--- config.mk ---
export PLATFORM = asap7
export DESIGN_NAME = serial_add_sched
export DESIGN_NICKNAME = d
export VERILOG_FILES = /design/src/rtl/serial_add_sched.sv
export SDC_FILE = /design/constraint.sdc
export NUM_CORES = 1
export LEC_CHECK = 0
export ABC_AREA = 1
export BUFFER_PORTS_ARGS = -buffer_cell BUFx2_ASAP7_75t_R
export CAP_MARGIN = 20
export CORE_ASPECT_RATIO = 1.25
export CORE_MARGIN = 0.5
export CORE_UTILIZATION = 53
export CORNER = BC
export CTS_CLUSTER_DIAMETER = 30
export DETAILED_ROUTE_END_ITERATION = 16
export GPL_TIMING_DRIVEN = 0
export PLACE_DENSITY = 0.82
export SLEW_MARGIN = 20
export SYNTH_ARGS = -nofsm -noshare
export SYNTH_HDL_FRONTEND = slang
export SYNTH_SLANG_ARGS = --single-unit
--- constraint.sdc ---
# times in ps, capacitances in fF
create_clock -name clk -period 265 [get_ports clk]
set_clock_uncertainty 15 [all_clocks]
set_input_delay 0 -clock clk [delete_from_list [all_inputs] [get_ports clk]]
set_output_delay 0 -clock clk [all_outputs]
set_load 2 [all_outputs]
--- src/rtl/serial_add_sched.sv ---
// serial_add_sched: round-robin scheduler sharing one bit-serial adder between two requesters.
// Define SERADD_CHECK_EN to add a reference-sum self-check that drives rsp_err.
module serial_add_sched #(
    parameter int WIDTH = 8,
    parameter int CW    = 4
) (
    input  logic             clk,
    input  logic             rst,
    input  logic             req0_valid,
    input  logic [WIDTH-1:0] req0_a,
    input  logic [WIDTH-1:0] req0_b,
    output logic             req0_ready,
    input  logic             req1_valid,
    input  logic [WIDTH-1:0] req1_a,
    input  logic [WIDTH-1:0] req1_b,
    output logic             req1_ready,
    output logic             rsp_valid,
    input  logic             rsp_ready,
    output logic             rsp_id,
    output logic [WIDTH-1:0] rsp_sum,
    output logic             rsp_err,
    output logic             busy,
    output logic             add_pload,
    output logic             add_enable,
    output logic [WIDTH-1:0] add_adata,
    output logic [WIDTH-1:0] add_bdata,
    input  logic [WIDTH-1:0] add_pout
);
    typedef enum logic [2:0] {IDLE, LOAD, SHIFT, CAPTURE, RESP} state_t;
    state_t        state;
    logic [CW-1:0] cnt;
    logic          last_grant;
    logic          id;
    logic          grant0;
    logic          grant1;
    // On a tie the requester that did not win last time is served.
    assign grant0     = state == IDLE && req0_valid && (!req1_valid || last_grant);
    assign grant1     = state == IDLE && req1_valid && (!req0_valid || !last_grant);
    assign req0_ready = grant0;
    assign req1_ready = grant1;
    assign busy       = state != IDLE;
    always_ff @(posedge clk or negedge rst) begin
        if (!rst) begin
            state      <= IDLE;
            cnt        <= '0;
            last_grant <= 1'b1;
            id         <= 1'b0;
            rsp_valid  <= 1'b0;
            rsp_id     <= 1'b0;
            rsp_sum    <= '0;
            add_pload  <= 1'b0;
            add_enable <= 1'b0;
            add_adata  <= '0;
            add_bdata  <= '0;
        end else begin
            case (state)
                IDLE: if (grant0 || grant1) begin
                    add_adata  <= grant1 ? req1_a : req0_a;
                    add_bdata  <= grant1 ? req1_b : req0_b;
                    id         <= grant1;
                    last_grant <= grant1;
                    add_pload  <= 1'b1;
                    state      <= LOAD;
                end
                LOAD: begin
                    add_pload  <= 1'b0;
                    add_enable <= 1'b1;
                    cnt        <= '0;
                    state      <= SHIFT;
                end
                SHIFT: begin
                    cnt <= cnt + 1'b1;
                    if (cnt == CW'(WIDTH - 1)) begin
                        add_enable <= 1'b0;
                        state      <= CAPTURE;
                    end
                end
                CAPTURE: begin
                    rsp_sum   <= add_pout;
                    rsp_id    <= id;
                    rsp_valid <= 1'b1;
                    state     <= RESP;
                end
                RESP: if (rsp_ready) begin
                    rsp_valid <= 1'b0;
                    state     <= IDLE;
                end
                default: state <= IDLE;
            endcase
        end
    end
`ifdef SERADD_CHECK_EN
    logic [WIDTH-1:0] ref_sum;
    assign ref_sum = add_adata + add_bdata;
    always_ff @(posedge clk or negedge rst) begin
        if (!rst) rsp_err <= 1'b0;
        else if (grant0 || grant1) rsp_err <= 1'b0;
        else if (state == CAPTURE) rsp_err <= add_pout != ref_sum;
    end
`else
    assign rsp_err = 1'b0;
`endif
endmodule

==> flow_metrics.tcl, run 1 <==
set metrics [dict create \
    syn2layout_area_growth_pct 62.2 \
    grt.busiest_layer "M3" \
    post-route-min-period_ps 229 \
    rows 32 \
    postPlaceCellArea_sq_um 41.8 \
    holdPathStages 6 \
    ios 77 \
    hpwl_um 432 \
    crit_fanout 10 \
    status "completed" \
    ant_nets 0 \
    cts-root-buf "BUFx2" \
    postCtsSetupBuffers 0 \
    cts_buffer_depth 2 \
    worstPathCellList "OAI21x1 -> BUFx6f -> NOR2x2 -> BUFx2 -> AND2x2 -> BUFx2 -> OAI21x1 -> BUFx2" \
    sw_frac_of_total_pct 43.2 \
    ys.flop_type "DFFASRHQNx1" \
    p_per_area_nw_per_um2 28900 \
    yosys_warnings 1 \
    clk_pin_slew_worst_paths_ps 29 \
    drt_wl_total_um 932 \
    yosysSeqAreaShare_pct 42.6 \
    cts_tree "built" \
    async_flop_share_pct 100 \
    grt_max_degree 38 \
    holdPathEnd "rsp_sum[0]" \
    port_buffers 75 \
    cts_buffers 5 \
    dr.pass1.iters 4 \
    relSlewSlack_pct 59.3 \
    cts_max_level 2 \
    grt_pass1_wl_um 1210 \
    fp.dieH_um 9.81 \
    cp-end-kind "flip-flop" \
    place_congestion 0.529 \
    cp_top_family "buffers and inverters" \
    maxCapViolCount 0 \
    cp-start-kind "flip-flop" \
    p_leak_nw 26.3 \
    ys_seq_elements 37 \
    drc 0 \
    die_w_um 8.05 \
    worstReg2RegEnd "add_bdata[0]" \
    critPathRequiredTime_ps 279 \
    syn-cell-area_sq_um 32.9 \
    regToRegSetupSlack_ps 36 \
    die_area_sq_um 79.0 \
    stdcell_area_sq_um 53.4 \
    slowest_delay_ps 57 \
    slew_viol_final 0 \
    dr_wl_m4_um 85 \
    period_share_pct 86.3 \
    path_common_cell "BUFx2" \
    wl_m3_um 531 \
    cp_data_arrival_time_ps 242 \
    use_m3_pct 27.3 \
    ff2ff_path_depth 8 \
    core_sq_um 60.2 \
    grtUsagem2_pct 22.7 \
    via_per_inst 5.56 \
    setup_viol 0 \
    cts_num_sinks 37 \
    maxClockFrequency_mhz 4370 \
    syn_inst 264 \
    pwr-share-clk_pct 10.1 \
    tns_ps 0 \
    yosysUniqueCellTypes 25 \
    drive_above_1_share_pct 50.9 \
    drt_iter0_drc 21 \
    clkLatencyLatePin_ps 40 \
    first_global_vias 2930 \
    nNetsFinal 573 \
    pwr-share-seq_pct 27.4 \
    hold_viol 0 \
    rsz0062_at_grt "false" \
    r2r_start "last_grant" \
    insertedDiodeCount 0 \
    path_buf_inv 4 \
    synth.avg_cell_area_sq_um 0.125 \
    overflow 0 \
    hold_class "input pin to flip-flop" \
    wl_m2_um 267 \
    start_util_pct 54.7 \
    p_int_w 0.000878 \
    cp_slowest_cell "DFFASRHQNx1" \
    path_class "flip-flop to flip-flop" \
    peakVddDrop_uv 7920 \
    grt_use_m4_pct 2.86 \
    fillers 208 \
    p_comb_share_pct 62.5 \
    worst_pin_slew_ps 130 \
    hold_start "add_pout[0]" \
    p_sw_w 0.000667 \
    vias 3299 \
    wire_per_inst_um 1.57 \
    grt.total_usage_pct 11.9 \
]
-- cells in the mapped netlist (2+ instances only) --
| cell type | n | area, sq um |
|---|---|---|
| BUFx6f | 4 | 0.583 |
| INVx2 | 2 | 0.117 |
| OA21x2 | 2 | 0.204 |
| INVx1 | 71 | 3.11 |
| NOR3x1 | 3 | 0.481 |
| OAI22x1 | 2 | 0.292 |
| BUFx2 | 5 | 0.365 |
| AOI21x1 | 3 | 0.350 |
| NOR2x1 | 15 | 1.31 |
| DFFASRHQNx1 | 37 | 14.0 |
| NAND2x1 | 40 | 3.50 |
| AND2x2 | 17 | 1.49 |
| BUFx4f | 3 | 0.350 |
| AO21x1 | 11 | 0.962 |
| XOR2x2 | 2 | 0.321 |
| OAI21x1 | 37 | 4.32 |
| AO21x2 | 2 | 0.204 |
-- per-stage QoR --
stage	utilization (%)	setup slack, ps	hold WS, ps	cells	power, W
6_report	88.7	36.2	4.32	593	0.00154
5_1_grt	88.7	32.6	3.23	593	0.00159
4_1_cts	83.4	44.0	-22.4	549	0.00150
3_5_place_dp	69.5	59.8	0.00515	439	0.00122
3_3_place_gp	69.5	62.2	-0.132	439	0.00121
2_1_floorplan	-	73.8	-40.8	300	0.00105
-- layer usage --
layer  share of wire [%]  vias to the layer above
M6                     0                        0
M4                   9.1                       54
M1                     -                     1259
M5                   5.0                        0
M3                    57                      276
M2                    29                     1710
M7                     0                        -
-- area by class of cell --
cell class | instances | area (sq um) | share of cell area [%]
Timing Repair Buffer | 221 | 16.1 | 30.2
Clock inverter | 1 | 0.0875 | 0.164
Tie cell | 38 | 1.66 | 3.11
Multi-Input combinational cell | 139 | 14.2 | 26.6
Buffer | 12 | 1.30 | 2.43
Sequential cell | 37 | 14.0 | 26.3
Tap cell | 64 | 1.87 | 3.50
Clock buffer | 7 | 0.831 | 1.56
Inverter | 74 | 3.30 | 6.17
-- worst max-delay path by stage --
stage | end | slack, ps | start | depth (start not counted)
finish | add_bdata[0] | 36 | last_grant | 8
global route | add_bdata[0] | 33 | last_grant | 8
CTS | add_bdata[0] | 44 | last_grant | 8
detailed placement | add_bdata[4] | 60 | last_grant | 7
global placement | add_bdata[4] | 62 | last_grant | 7
floorplan | id | 74 | last_grant | 6
-- registers in the layout (all words and copies together) (netlist names) --
register,count
add_adata,8
add_bdata,8
add_enable,1
add_pload,1
cnt,4
id,1
last_grant,1
rsp_id,1
rsp_sum,8
rsp_valid,1
state,3
-- cell usage in the layout, fill, tap and decap left out, drive strengths merged --
cell       count
BUF          240
INV           75
NAND2         40
OAI21         37
DFFASRHQN     37
TIEHI         37
AND2          17
NOR2          16
AO21          13
AOI21          3
NOR3           3
OA21           2
XOR2           2
OAI22          2
NAND3          2
AND3           1
OR4            1
TIELO          1
-- cell families (layout without fill, tap and decap cells) --
group	Yosys count	after routing	synth area share, %
buffers and inverters	86	315	14.0
AND/OR/NAND/NOR	80	80	23.0
AO/OA/AOI/OAI	57	57	19.2
flip-flops	37	37	42.6
other	2	38	0.266
XOR/XNOR	2	2	0.974
-- power groups by stage --
| stage | sequential [W] | clock [W] | combinational, W |
|---|---|---|---|
| finish | 0.000423 | 0.000156 | 0.000966 |
| CTS | 0.000420 | 0.000154 | 0.000923 |
| detailed placement | 0.000427 | 0 | 0.000790 |
| global route | 0.000428 | 0.000160 | 0.00100 |
| global placement | 0.000424 | 0 | 0.000783 |
| floorplan | 0.000420 | 0 | 0.000630 |
-- tightest hold or removal path: stages --
cell and delay, ps:
BUFx2 10, BUFx2 12, BUFx2 12, BUFx2 13, AO21x1 14, BUFx2 12
-- repair_timing --
| action | in CTS | in global routing |
|---|---|---|
| endpoints found under the hold margin | 64 | 25 |
| gates resized for setup | 0 | 0 |
| hold buffers | 102 | 44 |
Power figures use the tool's default switching activity.
==> inputs of run 2 (changes only) <==
==> config.mk (replaced) <==
export PLATFORM = asap7
export DESIGN_NAME = serial_add_sched
export DESIGN_NICKNAME = d
export VERILOG_FILES = /design/src/rtl/serial_add_sched.sv
export SDC_FILE = /design/constraint.sdc
export NUM_CORES = 1
export LEC_CHECK = 0
export ABC_AREA = 0
export BUFFER_PORTS_ARGS = -buffer_cell BUFx2_ASAP7_75t_R
export CAP_MARGIN = 20
export CORE_ASPECT_RATIO = 1.25
export CORE_MARGIN = 0.5
export CORE_UTILIZATION = 46
export CORNER = BC
export CTS_CLUSTER_DIAMETER = 30
export DETAILED_ROUTE_END_ITERATION = 16
export GPL_TIMING_DRIVEN = 0
export PLACE_DENSITY = 0.77
export SYNTH_ARGS = -nofsm -noshare
export SYNTH_HDL_FRONTEND = slang
export SYNTH_SLANG_ARGS = --single-unit
==> constraint.sdc (replaced) <==
# times in ps, capacitances in fF
create_clock -name clk -period 210 [get_ports clk]
set_clock_uncertainty 15 [all_clocks]
set_input_delay 0 -clock clk [delete_from_list [all_inputs] [get_ports clk]]
set_output_delay 0 -clock clk [all_outputs]
set_load 2 [all_outputs]
==> run 2 against run 1 <==
Clock power shrank 3%. Wire length is 27% lower. Sequential share of layout area up 4.4 points. Final cell count shrank 16%. Die area about the same. Cell area is 14% lower. Power rose by 9.0%. Critical path type unchanged. Highest routed layer unchanged.
==> flow_metrics.tcl, run 2 <==
set metrics [dict create \
    hold_class "input pin to flip-flop" \
    die_w_um 8.05 \
    cts_buffers 5 \
    peakVddDrop_uv 7480 \
    yosysUniqueCellTypes 27 \
    async_flop_share_pct 100 \
    rows 32 \
    p_leak_nw 23.0 \
    drive_above_1_share_pct 55.3 \
    hold_start "req1_a[5]" \
    hpwl_um 412 \
    critPathRequiredTime_ps 224 \
    cp-start-kind "flip-flop" \
    cp_slowest_cell "DFFASRHQNx1" \
    mostFrequentLayoutCell "BUFx2" \
    port_buffers 75 \
    crit_cells 8 \
    yosysMostFrequentCell "INVx1" \
    syn_inst 210 \
    cts_num_sinks 37 \
    worstPathCellList "BUFx4f -> AND4x2 -> BUFx3 -> OA211x2 -> AO21x1 -> BUFx2 -> OA21x2 -> BUFx2" \
    ff2ff_path_depth 8 \
    yosys_warnings 1 \
    period_share_pct 98.8 \
    grt_max_degree 38 \
    place_congestion 0.517 \
    cp-startpoint "state[1]" \
    synth_common_cells "41 x INVx1, 37 x DFFASRHQNx1, 31 x AO21x1, 18 x NAND2x1, 18 x OA21x2" \
    status "completed" \
    ant_nets 0 \
    path_class "flip-flop to flip-flop" \
    drc 0 \
    crit_fanout 9 \
    start_util_pct 47.4 \
    via_per_inst 5.49 \
    cts_buffer_depth 2 \
    slowest_delay_ps 44 \
    grt.total_usage_pct 11.0 \
    insertedDiodeCount 0 \
    wl_m2_um 200 \
    hold_viol 0 \
    cts_max_level 2 \
    core_sq_um 60.2 \
    fp.dieH_um 9.81 \
    dr_wl_m4_um 61 \
    rsz0062_at_grt "true" \
    synthTopCellsByArea "DFFASRHQNx1 49%, AO21x1 9.5%, OA211x2 6.5%, OA21x2 6.4%, INVx1 6.3%" \
    ios 77 \
    maxClockFrequency_mhz 4820 \
    nNetsFinal 476 \
    clkLatencyLatePin_ps 38 \
    die_area_sq_um 78.9 \
    yosys.area.top_type "DFFASRHQNx1" \
    synth.avg_cell_area_sq_um 0.136 \
    post-route-min-period_ps 208 \
    wire_per_inst_um 1.38 \
    top_regs "add_adata: 8 flops, add_bdata: 8 flops, rsp_sum: 8 flops" \
    worst_pin_slew_ps 121 \
    cts_tree "built" \
    syn2layout_area_growth_pct 60.4 \
    drt_wl_total_um 685 \
    slew_viol_final 0 \
    overflow 0 \
    cp_top_family "buffers and inverters" \
    relSlewSlack_pct 62.3 \
    drt_iter0_drc 64 \
    yosysSeqAreaShare_pct 49.1 \
    ys.flop_type "DFFASRHQNx1" \
    cp_data_arrival_time_ps 221 \
    first_global_vias 2786 \
    whs_ps 3.44 \
    path_buf_inv 4 \
    r2r_start "state[1]" \
    yosys.area.top_type_share_pct 49.1 \
    clk_pin_slew_worst_paths_ps 27 \
    dr.pass1.iters 3 \
    setup_viol 0 \
    maxCapViolCount 0 \
    grt_pass1_wl_um 1130 \
    post_cts_resized 0 \
    holdPathStages 5 \
    path_common_cell "BUFx2" \
    p_per_area_nw_per_um2 36800 \
    final_cell_mix "184 x BUFx2, 41 x INVx1, 37 x DFFASRHQNx1, 37 x TIEHIx1, 31 x AO21x1" \
    ys_seq_elements 37 \
    cp-end-kind "flip-flop" \
    syn-cell-area_sq_um 28.5 \
    vias 2722 \
    wl_m3_um 393 \
    cts-root-buf "BUFx2" \
    tns_ps 0 \
]
-- run 2: cell types whose count changed after synthesis, moves of 3 or more --
cell     previous run  this run
OA21x2              2        18
OAI21x1            37         3
AND3x1              1         6
BUFx2               5         9
INVx1              71        41
NAND2x1            40        18
AO21x1             11        31
NOR2x1             15        10
OA211x2             0        16
NOR3x1              3         0
AND2x2             17         2
-- run 2: power by group --
part           total (W)  switching (W)  internal (W)  leakage, nW
registers       0.000545      0.0000911      0.000454         4.36
clock network   0.000151      0.0000891     0.0000622        0.462
logic           0.000988       0.000460      0.000527         18.2
-- run 2: final cells by class --
class,instances,area [sq um]
plain buffers,12,1.08
clock buffers,7,0.612
clock inverters,1,0.0729
fillers,282,14.4
inverters,41,1.79
multi-input cells,117,11.5
flip-flops and latches,37,14.0
well taps,64,1.87
tie cells,38,1.66
repair buffers,179,13.2
-- run 2: per-stage QoR --
stage | area, sq um | power, W | worst slack, ps | utilization, % | instances
2_1_floorplan | 30.1 | 0.00120 | 16.5 | - | 246
3_3_place_gp | 37.5 | 0.00140 | 4.33 | 62.2 | 385
3_5_place_dp | 37.5 | 0.00141 | 3.25 | 62.2 | 385
4_1_cts | 45.5 | 0.00166 | 3.04 | 75.6 | 493
5_1_grt | 45.8 | 0.00174 | -1.10 | 76.1 | 496
6_report | 45.8 | 0.00168 | 2.48 | 76.1 | 496
-- run 2: per-layer routing --
metal	part of all wire (%)	vias to the layer above	track usage, %
M3	57	181	26.1
M1	-	1085	-
M4	8.9	45	3.12
M2	29	1411	20.0
M6	0	0	0
M7	0	-	0
M5	4.4	0	3.93
-- run 2: path summary, 6_finish.rpt --
kind	slack [ps]	to
max	2	add_adata[0]
min	3	add_adata[5]
max reg2reg	2	add_adata[0]
min reg2reg	26	add_pload
max in group asynchronous	120	last_grant
min in group asynchronous	7	add_bdata[4]
-- run 2: cells by family after synthesis --
group / Yosys count / share of synthesized area, %
AO/OA/AOI/OAI: 73 / 26.0
XOR/XNOR: 2 / 1.12
buffers and inverters: 54 / 10.3
flip-flops: 37 / 49.1
other: 2 / 0.306
AND/OR/NAND/NOR: 42 / 13.1
-- run 2: worst register-to-register path: cells and delay by family, from the launching register on --
kind                   cells  stage delay (ps)
AO/OA/AOI/OAI              3               45
buffers and inverters      4               61
flip-flops                 1               44
AND/OR/NAND/NOR            1               33
-- run 2: what timing repair did --
item | 4_1_cts | 5_1_grt
hold endpoints to repair | 66 | 0
hold buffers | 95 | 0
setup endpoints to repair | 3 | 15
pin swaps | 1 | 0
setup buffers | 5 | 4
==> inputs of run 3 (changes only) <==
==> constraint.sdc (replaced) <==
# times in ps, capacitances in fF
create_clock -name clk -period 190 [get_ports clk]
set_clock_uncertainty 15 [all_clocks]
set_input_delay 0 -clock clk [delete_from_list [all_inputs] [get_ports clk]]
set_output_delay 0 -clock clk [all_outputs]
set_load 2 [all_outputs]
==> run 3 against run 2 <==
The flow now finishes with violations (setup timing). Highest routed layer unchanged. Final cell count up 3.6%. Setup slack got worse by 3.2 ps. Cell area rose by 3.8%. Die area unchanged. Power increased by 12%. Combinational power up 12%. Critical endpoint is now add_bdata[4]. Count of clock-buffer cells in the layout is the same. Register-to-register slack got worse by 3 ps. Wire length increased by 7.7%. Fmax increased by 8.8%. Clock power rose by 13%.
==> flow_metrics.tcl, run 3 (synthesis gave the netlist of run 2 again) <==
set metrics [dict create \
    die_area_sq_um 78.9 \
    power_w 0.00188 \
    wl_m2_um 234 \
    ant_nets 0 \
    p_sw_w 0.000718 \
    grt_max_degree 38 \
    start_util_pct 47.4 \
    cp_data_arrival_time_ps 202 \
    dr.pass1.iters 2 \
    cts-root-buf "BUFx2" \
    nNetsFinal 494 \
    cp-end-kind "flip-flop" \
    post-route-min-period_ps 191 \
    critPathRequiredTime_ps 202 \
    rsz0062_at_grt "true" \
    setup_viol 1 \
    syn2layout_area_growth_pct 66.4 \
    wl_m3_um 408 \
    rows 32 \
    grt_pass1_wl_um 1200 \
    top_regs "add_adata: 8 flops, add_bdata: 8 flops, rsp_sum: 8 flops" \
    dr_wl_m4_um 60 \
    p_leak_nw 24.4 \
    period_share_pct 100 \
    overflow 0 \
    cts_buffers 5 \
    sw_frac_of_total_pct 38.2 \
    insertedDiodeCount 0 \
    status "finished with violations" \
    p_int_w 0.00116 \
    final_cell_mix "192 x BUFx2, 38 x INVx1, 37 x DFFASRHQNx1, 37 x TIEHIx1, 31 x AO21x1" \
    fillers 277 \
    relSlewSlack_pct 62.5 \
    utilization_pct 78.9 \
    fin_ws_ps -0.700 \
    ios 77 \
    drt_iter0_drc 17 \
    mostFrequentLayoutCell "BUFx2" \
    violations "setup timing" \
    drc 0 \
    pwr-share-clk_pct 9.0 \
    die_w_um 8.05 \
    pwr-share-seq_pct 32.0 \
    worst_pin_slew_ps 120 \
    p_per_area_nw_per_um2 39600 \
    peakVddDrop_uv 8610 \
    maxClockFrequency_mhz 5240 \
    post-place-ws_ps -12.7 \
    crit_fanout 10 \
    hold_viol 0 \
    p_comb_share_pct 59.0 \
    fp.dieH_um 9.81 \
    place_congestion 0.517 \
    first_global_vias 2853 \
    port_buffers 75 \
    cts_max_level 2 \
    path_class "flip-flop to flip-flop" \
    maxCapViolCount 0 \
    wire_per_inst_um 1.44 \
    drive_above_1_share_pct 58.0 \
    slew_viol_final 0 \
    drt_wl_total_um 738 \
    clkLatencyLatePin_ps 39 \
    whs_ps 0.860 \
    cts_buffer_depth 2 \
    grt.total_usage_pct 11.7 \
    cts_tree "built" \
    via_per_inst 5.54 \
    cp-start-kind "flip-flop" \
    hold_class "input pin to flip-flop" \
    core_sq_um 60.2 \
    cts_num_sinks 37 \
    clk_pin_slew_worst_paths_ps 27 \
    hpwl_um 414 \
    vias 2847 \
]
[run 3: worst paths after layout]
path                             from      endpoint  slack [ps]  cells past startpoint
min                        req0_valid    last_grant         0.9                      6
max reg2reg                  state[1]  add_bdata[4]        -0.7                      6
max                          state[1]  add_bdata[4]        -0.7                      6
min reg2reg                        id            id          25                      1
max in group asynchronous         rst    last_grant          94                      5
min in group asynchronous         rst    rsp_sum[0]          12                      5
[run 3: layout make-up]
type / instances / area (sq um) / area share (%)
timing repair buffer: 198 / 14.7 / 31.0
clock inverter: 1 / 0.0729 / 0.153
tap: 64 / 1.87 / 3.93
sequential: 37 / 14.0 / 29.5
buffer: 11 / 1.05 / 2.21
clock buffer: 7 / 0.612 / 1.29
tie: 38 / 1.66 / 3.50
multi-input combinational: 117 / 11.7 / 24.5
inverter: 41 / 1.84 / 3.87
[run 3: per-layer routing]
layer / share of wire (%) / global-route usage (%) / vias up
M7: 0 / 0 / -
M6: 0 / 0 / 0
M5: 4.7 / 5.06 / 0
M4: 8.1 / 3.12 / 49
M3: 55 / 26.3 / 185
M2: 32 / 22.3 / 1492
M1: - / - / 1121
[run 3: repair_timing]
action | 4_1_cts | 5_1_grt
resized for setup | 11 | 2
pin swaps | 1 | 2
hold buffers | 101 | 6
endpoints found under the setup margin | 26 | 11
hold endpoints to repair | 67 | 6
setup buffers | 11 | 5
[run 3: metrics by stage]
step / cell area (sq um) / setup TNS [ps] / std cells
CTS: 46.7 / -4.85 / 504
floorplan: 30.1 / 0 / 246
finish: 47.5 / -0.700 / 514
detailed placement: 37.5 / -231 / 385
global route: 47.5 / -24.3 / 514
global placement: 37.5 / -186 / 385
[run 3: power groups by stage]
stage / logic, W / registers (W) / clock network, W
final: 0.00111 / 0.000602 / 0.000170
after global routing: 0.00115 / 0.000611 / 0.000177
after CTS: 0.00107 / 0.000601 / 0.000168
after detailed placement: 0.000943 / 0.000614 / 0
after global placement: 0.000934 / 0.000613 / 0
after floorplan: 0.000729 / 0.000603 / 0
[run 3: critical path: stages, from the launching register on]
cell	delay, ps
DFFASRHQNx1	46
BUFx6f	16
AND4x2	32
BUFx4f	19
OA211x2	20
AO21x1	12
OA21x2	16
